File: src/rtl/bus_fabric_pkg.sv
// Shared types and constants for the bus fabric: FSM state encoding, error
// read-data pattern and width helpers used by the fabric and its decoder.
package bus_fabric_pkg;

  typedef enum logic [1:0] {
    BUS_IDLE   = 2'd0,
    BUS_ACCESS = 2'd1,
    BUS_RESP   = 2'd2,
    BUS_ERR    = 2'd3
  } bus_state_e;

  localparam logic [63:0] BUS_ERR_DATA = 64'hDEAD_BEEF_DEAD_BEEF;

  // Slave index width; a single-slave build still needs one bit.
  function automatic int idx_width(input int n);
    return (n > 1) ? $clog2(n) : 1;
  endfunction

  function automatic int cnt_width(input int t);
    return ($clog2(t) > 5) ? $clog2(t) : 5;
  endfunction

endpackage

File: src/rtl/bus_fabric_if.sv
// Bus bundle between CPU data port, fabric and slaves. 'master' is the fabric's
// CPU-facing port view, 'slave' is its view of the shared slave-side signals.
interface bus_fabric_if #(
  parameter int ADDR_W     = 64,
  parameter int DATA_W     = 64,
  parameter int NUM_SLAVES = 2
);

  logic [ADDR_W-1:0]            m_address;
  logic [DATA_W-1:0]            m_WriteData;
  logic                         m_MemWrite;
  logic                         m_MemRead;
  logic [DATA_W-1:0]            m_ReadData;
  logic                         m_ready;
  logic                         m_error;

  logic [ADDR_W-1:0]            s_address;
  logic [DATA_W-1:0]            s_WriteData;
  logic [NUM_SLAVES-1:0]        s_MemWrite;
  logic [NUM_SLAVES-1:0]        s_MemRead;
  logic [NUM_SLAVES*DATA_W-1:0] s_ReadData;
  logic [NUM_SLAVES-1:0]        s_ready;

  modport master (
    input  m_address, m_WriteData, m_MemWrite, m_MemRead,
    output m_ReadData, m_ready, m_error
  );

  modport slave (
    output s_address, s_WriteData, s_MemWrite, s_MemRead,
    input  s_ReadData, s_ready
  );

endinterface

File: src/rtl/bus_fabric_addr_decoder.sv
// Combinational base/mask address decoder: hit flag plus the index of the
// lowest-numbered matching slave.
module bus_addr_decoder
  import bus_fabric_pkg::*;
#(
  parameter int                           ADDR_W     = 64,
  parameter int                           NUM_SLAVES = 2,
  parameter logic [NUM_SLAVES*ADDR_W-1:0] SLAVE_BASE = '0,
  parameter logic [NUM_SLAVES*ADDR_W-1:0] SLAVE_MASK = '0,
  parameter int                           IDX_W      = idx_width(NUM_SLAVES)
) (
  input  logic [ADDR_W-1:0] addr_i,
  output logic              hit_o,
  output logic [IDX_W-1:0]  idx_o
);

  // Scanning from the top down lets the lowest matching index overwrite last.
  always_comb begin
    // NOTE: every combinational output gets a default before any branch so no latch is inferred.
    hit_o = 1'b0;
    idx_o = '0;
    for (int i = NUM_SLAVES - 1; i >= 0; i--) begin
      if ((addr_i & SLAVE_MASK[i*ADDR_W +: ADDR_W]) == SLAVE_BASE[i*ADDR_W +: ADDR_W]) begin
        hit_o = 1'b1;
        idx_o = IDX_W'(i);
      end
    end
  end

endmodule

File: src/rtl/bus_fabric.sv
// Single-master, NUM_SLAVES-slave memory bus fabric with registered response.
// Define BUS_FABRIC_TIMEOUT_EN to abort ACCESS after TIMEOUT_CYCLES without s_ready.
module bus_fabric
  import bus_fabric_pkg::*;
#(
  parameter int                           ADDR_W     = 64,
  parameter int                           DATA_W     = 64,
  parameter int                           NUM_SLAVES = 2,
  parameter logic [NUM_SLAVES*ADDR_W-1:0] SLAVE_BASE = {64'h1000_0000, 64'h0},
  parameter logic [NUM_SLAVES*ADDR_W-1:0] SLAVE_MASK = {~64'hFF, ~64'hFFF}
`ifdef BUS_FABRIC_TIMEOUT_EN
  ,
  parameter int                           TIMEOUT_CYCLES = 16
`endif
) (
  input logic          clk,
  input logic          rst,
  bus_fabric_if.master m_bus,
  bus_fabric_if.slave  s_bus
);

  localparam int                IDX_W    = idx_width(NUM_SLAVES);
  localparam logic [DATA_W-1:0] ERR_DATA = DATA_W'(BUS_ERR_DATA);

  bus_state_e        state_q, state_d;
  logic [ADDR_W-1:0] addr_q, addr_d;
  logic [DATA_W-1:0] wdata_q, wdata_d;
  logic              write_q, write_d;
  logic [IDX_W-1:0]  sel_q, sel_d;
  logic [DATA_W-1:0] rdata_q, rdata_d;

  logic              dec_hit;
  logic [IDX_W-1:0]  dec_idx;
  logic              sel_ready;
  logic [DATA_W-1:0] sel_rdata;
  logic              req;

`ifdef BUS_FABRIC_TIMEOUT_EN
  localparam int CNT_W = cnt_width(TIMEOUT_CYCLES);
  logic [CNT_W-1:0] tmo_cnt_q, tmo_cnt_d;
`endif

  bus_addr_decoder #(
    .ADDR_W    (ADDR_W),
    .NUM_SLAVES(NUM_SLAVES),
    .SLAVE_BASE(SLAVE_BASE),
    .SLAVE_MASK(SLAVE_MASK),
    .IDX_W     (IDX_W)
  ) u_decoder (
    .addr_i(m_bus.m_address),
    .hit_o (dec_hit),
    .idx_o (dec_idx)
  );

  assign req = m_bus.m_MemRead | m_bus.m_MemWrite;

  // Only the latched slave's ready and read data are ever looked at.
  always_comb begin
    sel_ready = 1'b0;
    sel_rdata = '0;
    for (int i = 0; i < NUM_SLAVES; i++) begin
      if (sel_q == IDX_W'(i)) begin
        sel_ready = s_bus.s_ready[i];
        sel_rdata = s_bus.s_ReadData[i*DATA_W +: DATA_W];
      end
    end
  end

  always_comb begin
    state_d = state_q;
    addr_d  = addr_q;
    wdata_d = wdata_q;
    write_d = write_q;
    sel_d   = sel_q;
    rdata_d = rdata_q;
`ifdef BUS_FABRIC_TIMEOUT_EN
    tmo_cnt_d = tmo_cnt_q;
`endif
    unique case (state_q)
      BUS_IDLE: begin
`ifdef BUS_FABRIC_TIMEOUT_EN
        tmo_cnt_d = '0;
`endif
        if (req) begin
          addr_d  = m_bus.m_address;
          wdata_d = m_bus.m_WriteData;
          write_d = m_bus.m_MemWrite;
          sel_d   = dec_idx;
          // Ambiguous op or no decode hit never reaches a slave.
          if ((m_bus.m_MemRead && m_bus.m_MemWrite) || !dec_hit) begin
            state_d = BUS_ERR;
          end else begin
            state_d = BUS_ACCESS;
          end
        end
      end
      BUS_ACCESS: begin
`ifdef BUS_FABRIC_TIMEOUT_EN
        tmo_cnt_d = tmo_cnt_q + 1'b1;
`endif
        if (sel_ready) begin
          rdata_d = write_q ? '0 : sel_rdata;
          state_d = BUS_RESP;
        end
`ifdef BUS_FABRIC_TIMEOUT_EN
        else if (tmo_cnt_q == CNT_W'(TIMEOUT_CYCLES - 1)) begin
          state_d = BUS_ERR;
        end
`endif
      end
      BUS_RESP: state_d = BUS_IDLE;
      BUS_ERR:  state_d = BUS_IDLE;
      default:  state_d = BUS_IDLE;
    endcase
  end

  always_ff @(posedge clk) begin
    // NOTE: state registers use non-blocking assignments so all flops update together at the edge.
    if (rst) begin
      state_q <= BUS_IDLE;
      addr_q  <= '0;
      wdata_q <= '0;
      write_q <= 1'b0;
      sel_q   <= '0;
      rdata_q <= '0;
`ifdef BUS_FABRIC_TIMEOUT_EN
      tmo_cnt_q <= '0;
`endif
    end else begin
      state_q <= state_d;
      addr_q  <= addr_d;
      wdata_q <= wdata_d;
      write_q <= write_d;
      sel_q   <= sel_d;
      rdata_q <= rdata_d;
`ifdef BUS_FABRIC_TIMEOUT_EN
      tmo_cnt_q <= tmo_cnt_d;
`endif
    end
  end

  always_comb begin
    m_bus.m_ready    = (state_q == BUS_RESP) || (state_q == BUS_ERR);
    m_bus.m_error    = (state_q == BUS_ERR);
    m_bus.m_ReadData = '0;
    if (state_q == BUS_RESP) begin
      m_bus.m_ReadData = rdata_q;
    end else if (state_q == BUS_ERR) begin
      m_bus.m_ReadData = ERR_DATA;
    end
  end

  always_comb begin
    s_bus.s_address   = addr_q;
    s_bus.s_WriteData = wdata_q;
    s_bus.s_MemRead   = '0;
    s_bus.s_MemWrite  = '0;
    for (int i = 0; i < NUM_SLAVES; i++) begin
      if ((state_q == BUS_ACCESS) && (sel_q == IDX_W'(i))) begin
        s_bus.s_MemRead[i]  = !write_q;
        s_bus.s_MemWrite[i] = write_q;
      end
    end
  end

endmodule

File: src/flat_wrapper.sv
// flat-port wrapper written by rule: the top's interface ports become plain ports
module bus_fabric_flat import bus_fabric_pkg::*;
#(
  parameter int                           ADDR_W     = 64,
  parameter int                           DATA_W     = 64,
  parameter int                           NUM_SLAVES = 2,
  parameter logic [NUM_SLAVES*ADDR_W-1:0] SLAVE_BASE = {64'h1000_0000, 64'h0},
  parameter logic [NUM_SLAVES*ADDR_W-1:0] SLAVE_MASK = {~64'hFF, ~64'hFFF}

)
  (clk, rst, m_bus_m_address, m_bus_m_WriteData, m_bus_m_MemWrite, m_bus_m_MemRead, m_bus_m_ReadData, m_bus_m_ready, m_bus_m_error, s_bus_s_address, s_bus_s_WriteData, s_bus_s_MemWrite, s_bus_s_MemRead, s_bus_s_ReadData, s_bus_s_ready);
  bus_fabric_if #(.ADDR_W(ADDR_W), .DATA_W(DATA_W), .NUM_SLAVES(NUM_SLAVES)) m_bus_i ();
  bus_fabric_if #(.ADDR_W(ADDR_W), .DATA_W(DATA_W), .NUM_SLAVES(NUM_SLAVES)) s_bus_i ();
  input logic clk;
  input logic rst;
  input wire logic [$bits(m_bus_i.m_address)-1:0] m_bus_m_address;
  input wire logic [$bits(m_bus_i.m_WriteData)-1:0] m_bus_m_WriteData;
  input wire logic [$bits(m_bus_i.m_MemWrite)-1:0] m_bus_m_MemWrite;
  input wire logic [$bits(m_bus_i.m_MemRead)-1:0] m_bus_m_MemRead;
  output wire logic [$bits(m_bus_i.m_ReadData)-1:0] m_bus_m_ReadData;
  output wire logic [$bits(m_bus_i.m_ready)-1:0] m_bus_m_ready;
  output wire logic [$bits(m_bus_i.m_error)-1:0] m_bus_m_error;
  output wire logic [$bits(s_bus_i.s_address)-1:0] s_bus_s_address;
  output wire logic [$bits(s_bus_i.s_WriteData)-1:0] s_bus_s_WriteData;
  output wire logic [$bits(s_bus_i.s_MemWrite)-1:0] s_bus_s_MemWrite;
  output wire logic [$bits(s_bus_i.s_MemRead)-1:0] s_bus_s_MemRead;
  input wire logic [$bits(s_bus_i.s_ReadData)-1:0] s_bus_s_ReadData;
  input wire logic [$bits(s_bus_i.s_ready)-1:0] s_bus_s_ready;
  assign m_bus_i.m_address = m_bus_m_address;
  assign m_bus_i.m_WriteData = m_bus_m_WriteData;
  assign m_bus_i.m_MemWrite = m_bus_m_MemWrite;
  assign m_bus_i.m_MemRead = m_bus_m_MemRead;
  assign m_bus_m_ReadData = m_bus_i.m_ReadData;
  assign m_bus_m_ready = m_bus_i.m_ready;
  assign m_bus_m_error = m_bus_i.m_error;
  assign s_bus_s_address = s_bus_i.s_address;
  assign s_bus_s_WriteData = s_bus_i.s_WriteData;
  assign s_bus_s_MemWrite = s_bus_i.s_MemWrite;
  assign s_bus_s_MemRead = s_bus_i.s_MemRead;
  assign s_bus_i.s_ReadData = s_bus_s_ReadData;
  assign s_bus_i.s_ready = s_bus_s_ready;
  bus_fabric #(.ADDR_W(ADDR_W), .DATA_W(DATA_W), .NUM_SLAVES(NUM_SLAVES), .SLAVE_BASE(SLAVE_BASE), .SLAVE_MASK(SLAVE_MASK)) u_core (.clk(clk), .rst(rst), .m_bus(m_bus_i), .s_bus(s_bus_i));
endmodule
File: config.mk
export PLATFORM = asap7
export DESIGN_NAME = bus_fabric_flat
export DESIGN_NICKNAME = d
export VERILOG_FILES = /design/src/rtl/bus_fabric_pkg.sv /design/src/rtl/bus_fabric_if.sv /design/src/rtl/bus_fabric_addr_decoder.sv /design/src/rtl/bus_fabric.sv /design/src/flat_wrapper.sv
export SDC_FILE = /design/constraint.sdc
export NUM_CORES = 1
export LEC_CHECK = 0
export BUFFER_PORTS_ARGS = -buffer_cell BUFx4_ASAP7_75t_R
export CORE_ASPECT_RATIO = 1.1
export CORE_MARGIN = 1.2
export CORE_UTILIZATION = 40
export CORNER = TC
export CTS_CLUSTER_DIAMETER = 15
export DETAILED_ROUTE_END_ITERATION = 10
export PLACE_DENSITY = 0.69
export RECOVER_POWER = 100
export SYNTH_ARGS = -nofsm -noshare
export SYNTH_HDL_FRONTEND = slang
export SYNTH_SLANG_ARGS = --single-unit
File: constraint.sdc
# times in ps, capacitances in fF
create_clock -name clk -period 320 [get_ports clk]
set_input_delay 32 -clock clk [delete_from_list [all_inputs] [get_ports clk]]
set_output_delay 32 -clock clk [all_outputs]
set_load 2 [all_outputs]
Yosys cells after proc, flatten, opt, wreduce, memory -nomap -nowiden --
Index checks and enable logic that the tools add are counted.
Storage, ports and cells: bits of input ports 262, register bits after elaboration 196, logic and storage cells 43, output and inout bits 198
Operators by class: eq/ne operators 6, mux-type cells 16, bitwise operators 2, reductions and logical operators 13
Operator list (count):
- 64-bit two-way mux | 4
- 64-bit logical NOT | 1
- 56-bit by 21-bit equality test with 1-bit output, second input constant | 1
- 1-bit two-way mux | 8
- 2-bit two-way mux | 3
- 2-bit one-hot mux with 3 select lines | 1
- 2-bit AND reduction | 3
- 2-bit equality test, second input constant | 2
- 2-bit by 1-bit != test with 1-bit output, second input constant | 2
- 1-bit logical AND | 3
- 2-bit by 1-bit equality test with 1-bit output, second input constant | 1
- 1-bit logical NOT | 2
- 2-bit logical NOT | 1
- 1-bit logical OR | 2
- 2-bit OR reduction | 1
- 1-bit NOT | 1
- 1-bit OR | 1

Depth between registers and ports, before layout --
Gate-level depths: netlist of the first run.
depth after elaboration 8, mapped depth 8, gate-level depth less buffers 5

Modules after synthesis --
A second synthesis of the first run with hierarchy kept.
Second synthesis, totals: cell total of the unflattened synthesis 1120, area total of the unflattened synthesis 143.569 um^2
By module, submodules not included:
- bus_fabric | sequential area each 57.154 um^2, area each 141.134 um^2, cells each 1098, instances 1
- bus_addr_decoder | sequential area each 0.000 um^2, area each 2.435 um^2, cells each 22, instances 1

Worst setup path after synthesis of the first run --
Ideal clock, no wire load.
path kind register to register, start point reg u_core.sel_q, end point reg u_core.rdata_q[23], clock period less this slack 250.4 ps, path buffers 2, path slack 69.6 ps, arrival time 230.0 ps, library setup time 20.3 ps, required time 299.7 ps, cell stages (with the launch flop) 8, cell sequence DFFHQNx1 -> AND2x2 -> AO21x1 -> NAND2x1 -> BUFx3 -> BUFx3 -> AO21x1 -> AND3x1
On the way: cells in the longest elaborated chain, start to end 2, elaborated cells between the ends (all ways) 4, classes of those cells mux: 3; reduce/logical: 1
Ends and longest elaborated chain:
- start: declaration | line bus_fabric.sv:29 | logic [IDX_W-1:0] sel_q, sel_d;
- start signal: assignment | line bus_fabric.sv:134 | sel_q <= sel_d;
- 64-bit two-way mux / 1-bit two-way mux (equally long branches) | line bus_fabric.sv:62 | if (sel_q == IDX_W'(i)) begin
- 64-bit two-way mux / 2-bit AND reduction (equally long branches)
- end signal: assignment | line bus_fabric.sv:135 | rdata_q <= rdata_d;
- end: declaration | line bus_fabric.sv:30 | logic [DATA_W-1:0] rdata_q, rdata_d;
Several ways; a longest one is shown, not always the timed one. A chain may end at the register's enable or synchronous reset.

Worst setup path in the final report of the first run --
start point reg u_core.state_q[0], end point reg u_core.rdata_q[19]
On the way: cells in the longest elaborated chain, start to end 2
Ends and longest elaborated chain:
- start: declaration | line bus_fabric.sv:25 | bus_state_e state_q, state_d;
- start signal: assignment | line bus_fabric.sv:130 | state_q <= state_d;
- 2-bit by 1-bit equality test with 1-bit output | line bus_fabric.sv:79 | unique case (state_q)
- 2-bit AND reduction (no source line)
No other way between the ends.

==> flow_summary.ini, run 1 <==
[global_route]
grt_pass1_wl_mm = 6.08
grt_pass1_vias = 10800
gr-usage-all-layers = 0.110
grt_overflow = 0
grt_max_degree = 129

[yosys]
synth_compound_gate_area_share = 0.241
synth_seq_area_share = 0.421
synth_warnings = 1
synth_comb_area_leader = compound AO/OA/AOI/OAI gates
ys_top_cells_by_area = DFFHQNx1 (42%), OA211x2 (11%), AO21x1 (8.6%)
ys_types = 19
syn-instance-count = 1110
synth_top_area_frac = 0.421
synth_area_um2 = 136
ys_ff_latch = 196
synth-simple-area-share = 0.240
synth-adder-area-share = 0
syn-mean-instance-area_um2 = 0.122
synth_top_area_cell = DFFHQNx1
syn_nets = 1372
synthXorXnorAreaFrac = 0

[sta]
timing.final.max_slew_violations = 0
fin_crit_ps = 313
setup_viol = 0
rsz0062_at_grt = true
hold_viol = 0
tightest_slew_ps = 186
period_share = 0.979
skew_ps = 4.93
fin_tns_setup_ps = 0
fmax_mhz = 3190
fin_ws_ps = 6.69
relSlewSlack = 0.419

[layout]
nNetsFinal = 1828
drive_gt1_frac = 0.572
fill_cells = 1760
seq_area_um2 = 57.2
diodes = 0
multiInputGateArea_um2 = 65.8
area_growth_pct = 42.4

[critical_path]
critPathTopFamily = simple AND/OR/NAND/NOR gates
crit_path_start_kind = flop
path_class = flop to flop
crit_buf_inv = 3
crit_chain = BUFx3 > INVx1 > AND2x2 > NAND2x1 > BUFx24 > NAND2x1 > AND3x1
required_ps = 393
end_kind = flop
cp_slowest_cell = DFFHQNx2
arrival_ps = 386
crit_path_frequent_cell = NAND2x1
critical_path.max_stage_delay_ps = 67
cp_max_fo = 128

[clock_tree]
cts_htree_levels = 4
cts_buffers = 17
clkSinkCount = 196
clk-insertion-delay-late_ps = 85
cts_buffer_depth = 2
path_clk_slew_ps = 20
ctsRootBufferMaster = BUFx4
cts_tree = built

[hold_path]
min_path_type = input pin to flop

[drt]
vias = 11500
drc = 0
drtIter0Drc = 266
wl_per_cell_um = 2.36
wl_m3_mm = 1.67
drtAntennaViolNets = 0
routed_wl_mm = 4.05
route.m4.wl_um = 616
first_pass_iters = 4
viasPerCell = 6.71
m2_length_mm = 1.48

[power]
p_switching_uw = 678
irDropWorstVdd_uv = 4460
p_seq_frac = 0.405
pwr-share-clk = 0.257
power_frac_comb = 0.338
swShare = 0.307
p_int_mw = 1.53
power_density_nw_per_um2 = 11400
p_leak_nw = 190

[placed_design]
dp_hpwl_mm = 3.04
pre_cts_ws_ps = 48.1
numPortBuffers = 459
routabilityCongestion = 0.569

[floorplanning]
rows = 70
core_um2 = 331
die_area_um2 = 433
die_h_um = 21.7
ioPinCount = 460
initial_core_util = 0.410
die_w_um = 20.0

[run_status]
status = finished clean

[run]
maxCapViolCount = 0
[cell usage after synthesis]
cell      number
AND2x4         1
OR4x1         11
OR3x1          4
OA211x2      128
INVx1        135
BUFx2         82
OA21x2         1
AO21x1       133
OAI21x1        1
AND2x2        66
NOR2x1        17
AND3x1        67
OR5x1          6
AND5x1         1
BUFx3         15
OR2x2        127
DFFHQNx1     196
AOI21x1       51
NAND2x1       68
[area by class of cell]
cell class | instances | area share
clock inverters | 14 | 0.0149
multi-input cells | 682 | 0.340
well taps | 140 | 0.0211
flip-flops and latches | 196 | 0.296
repair buffers | 534 | 0.279
clock buffers | 18 | 0.0178
inverters | 135 | 0.0309
[repair_timing]
item,in CTS,in global routing
setup buffers,1,1
hold buffers,10,41
gates cloned,1,0
hold endpoints to repair,3,41
endpoints found under the setup margin,66,69
resized for setup,20,12
[per-stage QoR]
stage	power [mW]	util	std cells	hold slack, ps	area (um2)
5_1_grt	2.27	0.584	1719	0.0164	193
4_1_cts	2.20	0.574	1677	0.461	190
6_report	2.21	0.584	1719	4.40	193
3_3_place_gp	1.64	0.551	1633	50.2	182
3_5_place_dp	1.65	0.551	1633	50.3	182
2_1_floorplan	1.37	-	1110	26.7	136
[layer usage]
metal	GRT usage	share of wire	up-vias
M7	0	0	-
M6	0	0	0
M5	0.0488	0.069	0
M4	0.0786	0.15	242
M3	0.185	0.41	816
M2	0.233	0.37	5898
M1	-	-	4577
[power by group through the flow]
stage	clock network [mW]	registers, mW	logic [mW]
after floorplan	0	0.915	0.459
after global routing	0.593	0.897	0.780
final	0.566	0.894	0.745
after CTS	0.572	0.894	0.735
after global placement	0	0.920	0.724
after detailed placement	0	0.921	0.725
[layout by cell type (no fill, tap or decap), types with 4 or more instances in the layout]
master | Yosys | layout
NAND2x1 | 68 | 61
DFFHQNx2 | 0 | 4
AND2x2 | 66 | 66
OR3x1 | 4 | 4
NOR2x1 | 17 | 17
OR4x1 | 11 | 11
BUFx3 | 15 | 8
AO21x1 | 133 | 133
BUFx10 | 0 | 18
OR2x2 | 127 | 127
OA211x2 | 128 | 128
AOI21x1 | 51 | 51
NAND2x2 | 0 | 7
OR5x1 | 6 | 6
AND3x1 | 67 | 67
DFFHQNx1 | 196 | 192
BUFx6f | 0 | 9
BUFx2 | 82 | 54
BUFx4 | 0 | 460
INVx1 | 135 | 132
[state kept, by name (all words and copies together) (netlist names)]
signal	cells
u_core.s_bus.s_WriteData	64
u_core.rdata_q	64
u_core.state_q	2
u_core.write_q	1
u_core.s_bus.s_address	64
u_core.sel_q	1
[kinds of logic after synthesis]
kind of cell,after synthesis
buffers and inverters,232
DFF,196
AOI/OAI and AO/OA,314
and+or+nand+nor,368
[tightest hold or removal path, delay by kind of cell]
| family | cells | cell delay (ps) |
|---|---|---|
| AO/OA/AOI/OAI | 2 | 37 |
| buffers and inverters | 1 | 21 |
| AND/OR/NAND/NOR | 1 | 15 |
[worst paths after layout]
kind                              from  slack, ps  cells past startpoint            endpoint
setup / recovery     u_core.state_q[0]          7                      7  u_core.rdata_q[19]
hold reg to reg      u_core.rdata_q[8]         67                      2   u_core.rdata_q[8]
hold / removal    s_bus_s_ReadData[82]          4                      4  u_core.rdata_q[18]
setup reg to reg     u_core.state_q[0]          7                      7  u_core.rdata_q[19]
Note: power is estimated with default switching activity, not from simulation.
==> run 2, diff against run 1 <==
- BUFFER_PORTS_ARGS: -buffer_cell BUFx4_ASAP7_75t_R -> default
- DONT_BUFFER_PORTS: default -> 1
- PLACE_DENSITY: 0.69 -> default
==> flow_summary.ini, run 2 (synthesis results as in run 1) <==
[run_status]
status = finished clean

[critical_path]
r2r_slack_ps = 15
r2r_cells = 4
cp_max_fo = 38
cp_slowest_cell = DFFHQNx2
critical_path.max_stage_delay_ps = 73
required_ps = 288
arrival_ps = 279
timing.rr.start = u_core.state_q[0]
critPathTopFamily = flip-flops
crit_path_start_kind = flop
path_class = flop to primary output
timing.rr.end = u_core.s_bus.s_WriteData[43]
end_kind = primary output
crit_cells = 2
crit_buf_inv = 1
crit_chain = BUFx5 > AOI21x1

[clock_tree]
clk-insertion-delay-late_ps = 87
cts_buffers = 17
ctsRootBufferMaster = BUFx4
cts_htree_levels = 4
path_clk_slew_ps = 20
cts_tree = built
cts_buffer_depth = 2
clkSinkCount = 196

[drt]
wl_per_cell_um = 2.44
drtAntennaViolNets = 0
first_pass_iters = 4
vias = 11400
viasPerCell = 7.10
drtIter0Drc = 264
routed_wl_mm = 3.92
drc = 0

[floorplanning]
die_h_um = 21.7
ioPinCount = 460
core_um2 = 331
die_area_um2 = 433
rows = 70
initial_core_util = 0.410
die_w_um = 20.0

[placed_design]
dp_hpwl_mm = 2.61
routabilityCongestion = 0.574
pre_cts_ws_ps = 32.1
numPortBuffers = 0

[global_route]
grt_pass1_wl_mm = 5.67
grt_max_degree = 91
grt_pass1_vias = 9868
grt_overflow = 0
gr-usage-all-layers = 0.102

[run]
maxCapViolCount = 0

[sta]
hold_viol = 0
skew_ps = 5.54
fmax_mhz = 3210
tightest_slew_ps = 219
fin_crit_ps = 311
rsz0062_at_grt = true
period_share = 0.973
fin_ws_ps = 8.69
setup_viol = 0
fin_tns_setup_ps = 0
timing.final.max_slew_violations = 0
relSlewSlack = 0.315

[layout]
area_growth_pct = 27.7
nNetsFinal = 1714
drive_gt1_frac = 0.534
fill_cells = 1551
diodes = 0
final_cell_mix = BUFx2 (400), DFFHQNx1 (192), INVx1 (133), AO21x1 (133), OA211x2 (128)
layout_commonest_cell = BUFx2

[power]
p_leak_nw = 151
irDropWorstVdd_uv = 3790
power_density_nw_per_um2 = 12400

[hold_path]
min_from = m_bus_m_MemWrite
hold_depth = 5
min_path_type = input pin to flop
min_to = u_core.write_q
[run 2: stage by stage]
step | total power [mW] | instances | util | cell area (um2) | hold WS, ps
3_5_place_dp | 1.42 | 1172 | 0.408 | 135 | 26.3
4_1_cts | 2.11 | 1451 | 0.490 | 162 | -25.5
5_1_grt | 2.22 | 1605 | 0.524 | 173 | 0.313
3_3_place_gp | 1.42 | 1172 | 0.408 | 135 | 26.4
2_1_floorplan | 1.37 | 1110 | - | 136 | 26.7
6_report | 2.16 | 1605 | 0.524 | 173 | 2.77
[run 2: area by class of cell]
cell class / count / area [um2] / share of cell area
clock buffer: 17 / 3.37 / 0.0194
clock inverter: 15 / 5.37 / 0.0310
sequential: 196 / 57.2 / 0.330
tap: 140 / 4.08 / 0.0236
multi-input combinational: 682 / 65.4 / 0.377
timing repair buffer: 420 / 31.9 / 0.184
inverter: 135 / 5.95 / 0.0343
[run 2: worst max-delay path by stage]
stage / start / to / slack, ps
2_1_floorplan: u_core.sel_q / u_core.rdata_q[23] / 70
3_3_place_gp: u_core.state_q[1] / m_bus_m_ReadData[49] / 34
3_5_place_dp: u_core.state_q[1] / m_bus_m_ReadData[14] / 32
4_1_cts: u_core.state_q[0] / s_bus_s_MemWrite[1] / 0.8
5_1_grt: u_core.state_q[1] / m_bus_m_ReadData[26] / -4
6_report: u_core.state_q[1] / m_bus_m_ReadData[27] / 9
[run 2: tightest hold or removal path, stage by stage]
cell and delay (ps):
BUFx2 19, NAND2x1 12, BUFx2 17, AOI21x1 8, BUFx2 17
[run 2: power breakdown]
group	switching, mW	internal, mW
Combinational	0.316	0.315
Clock	0.358	0.271
Sequential	0.0404	0.854
Total	0.715	1.44
[run 2: what timing repair did]
action	in CTS	in global routing
pin swaps	1	0
hold buffers	243	154
setup endpoints to repair	57	33
setup buffers	4	0
gates resized for setup	9	4
endpoints found under the hold margin	196	78
[run 2: layer usage]
| layer | vias to the layer above | global-route usage | routed length, um |
|---|---|---|---|
| M1 | 4349 | - | - |
| M2 | 5728 | 0.211 | 1320 |
| M3 | 1060 | 0.185 | 1730 |
| M4 | 253 | 0.0683 | 640 |
| M5 | 4 | 0.0416 | 232 |
| M6 | 0 | 0 | 1 |
| M7 | - | 0 | 0 |
==> run 3, diff against run 2 <==
- CTS_BUF_LIST: default -> BUFx8_ASAP7_75t_R BUFx16f_ASAP7_75t_R
- PLACE_DENSITY_LB_ADDON: default -> 0.25
- RECOVER_POWER: 100 -> default
==> flow_summary.ini, run 3 (synthesis results as in run 1) <==
[run_status]
status = finished clean

[critical_path]
crit_path_start_kind = flop
cp_max_fo = 49
end_kind = primary output
timing.rr.start = u_core.sel_q
arrival_ps = 286
required_ps = 288
r2r_cells = 6
timing.rr.end = u_core.rdata_q[41]
critPathLaunch = u_core.state_q[1]
r2r_slack_ps = 19
crit_end = m_bus_m_ReadData[25]
path_class = flop to primary output

[layout]
layout_commonest_cell = BUFx2
final_cell_mix = BUFx2 (260), DFFHQNx1 (192), INVx1 (134)
seq_area_um2 = 57.2
diodes = 0
area_growth_pct = 20.4
instances_no_fill = 1468
multiInputGateArea_um2 = 65.4
drive_gt1_frac = 0.485
nNetsFinal = 1577
fill_cells = 1527

[drt]
m2_length_mm = 1.28
drtIter0Drc = 317
viasPerCell = 7.38
drtAntennaViolNets = 0
wl_per_cell_um = 2.62
vias = 10800
routed_wl_mm = 3.84
route.m4.wl_um = 625
drc = 0
wl_m3_mm = 1.69
first_pass_iters = 4

[clock_tree]
cts_tree = built
cts_buffer_depth = 2
ctsRootBufferMaster = BUFx8
clk-insertion-delay-late_ps = 84
cts_htree_levels = 4
cts_buffers = 17
path_clk_slew_ps = 18
clkSinkCount = 196

[floorplanning]
die_w_um = 20.0
core_um2 = 331
die_area_um2 = 433
initial_core_util = 0.410
die_h_um = 21.7
rows = 70
ioPinCount = 460

[hold_path]
min_path_type = input pin to flop
min_from = m_bus_m_WriteData[3]

[sta]
skew_ps = 11.4
tightest_slew_ps = 178
holdWs_ps = 1.27
fin_tns_setup_ps = 0
hold_viol = 0
fmax_mhz = 3150
fin_crit_ps = 318
setup_viol = 0
timing.final.max_slew_violations = 0
period_share = 0.993
relSlewSlack = 0.444
rsz0062_at_grt = false

[placed_design]
dp_hpwl_mm = 2.63
routabilityCongestion = 0.565
numPortBuffers = 0
placed_cells = 1174

[global_route]
grt_max_degree = 100
grt_overflow = 0
gr-usage-all-layers = 0.102
grt_pass1_wl_mm = 5.68
grt_pass1_vias = 10000

[run]
maxCapViolCount = 0

[power]
power_density_nw_per_um2 = 13700
p_leak_nw = 143
irDropWorstVdd_uv = 5320
finalPower_mw = 2.24
[run 3: changes by cell type in the layout (fill, tap and decap cells not counted), sizes merged]
| cell | before | now |
|---|---|---|
| CKINVDC | 15 | 6 |
| INV | 135 | 142 |
| BUF | 437 | 302 |
[run 3: final cells by class]
class / count / area share
clock buffers: 19 / 0.0364
flip-flops and latches: 196 / 0.350
well taps: 140 / 0.0250
inverters: 135 / 0.0364
clock inverters: 13 / 0.0165
repair buffers: 283 / 0.135
multi-input cells: 682 / 0.400
[run 3: metrics by stage]
stage / util / worst slack [ps] / area (um2)
final: 0.494 / 2.24 / 163
after global routing: 0.494 / 0.472 / 163
after CTS: 0.490 / 2.15 / 162
after detailed placement: 0.409 / 40.8 / 135
after global placement: 0.409 / 43.3 / 135
after floorplan: - / 69.6 / 136
[run 3: worst min-delay path by stage]
stage / to / cells past startpoint
2_1_floorplan: u_core.state_q[0] / 1
3_3_place_gp: u_core.write_q / 1
3_5_place_dp: u_core.write_q / 1
4_1_cts: u_core.state_q[0] / 3
5_1_grt: u_core.write_q / 4
6_report: u_core.s_bus.s_WriteData[3] / 3
[run 3: metal layers]
| layer | up-vias | part of all wire | GRT usage |
|---|---|---|---|
| M4 | 248 | 0.16 | 0.0709 |
| M5 | 0 | 0.063 | 0.0392 |
| M1 | 4075 | - | - |
| M6 | 0 | 0 | 0 |
| M7 | - | 0 | 0 |
| M3 | 993 | 0.44 | 0.191 |
| M2 | 5524 | 0.33 | 0.203 |
[run 3: worst max-delay path: stages, from the launching register on]
cell and delay [ps]:
DFFHQNx2 71, BUFx6f 44, AOI21x1 51
[run 3: power by group]
part           switching (mW)  leakage, nW  total (mW)  internal [mW]
sequential             0.0397         44.4       0.900          0.860
clock                   0.337         11.4       0.762          0.425
combinational           0.303         87.4       0.576          0.272
[run 3: repair_timing]
item,CTS,global route
setup buffers,0,1
hold endpoints to repair,196,18
hold buffers,242,18
endpoints found under the setup margin,67,34
resized for setup,12,1
gates cloned,1,0
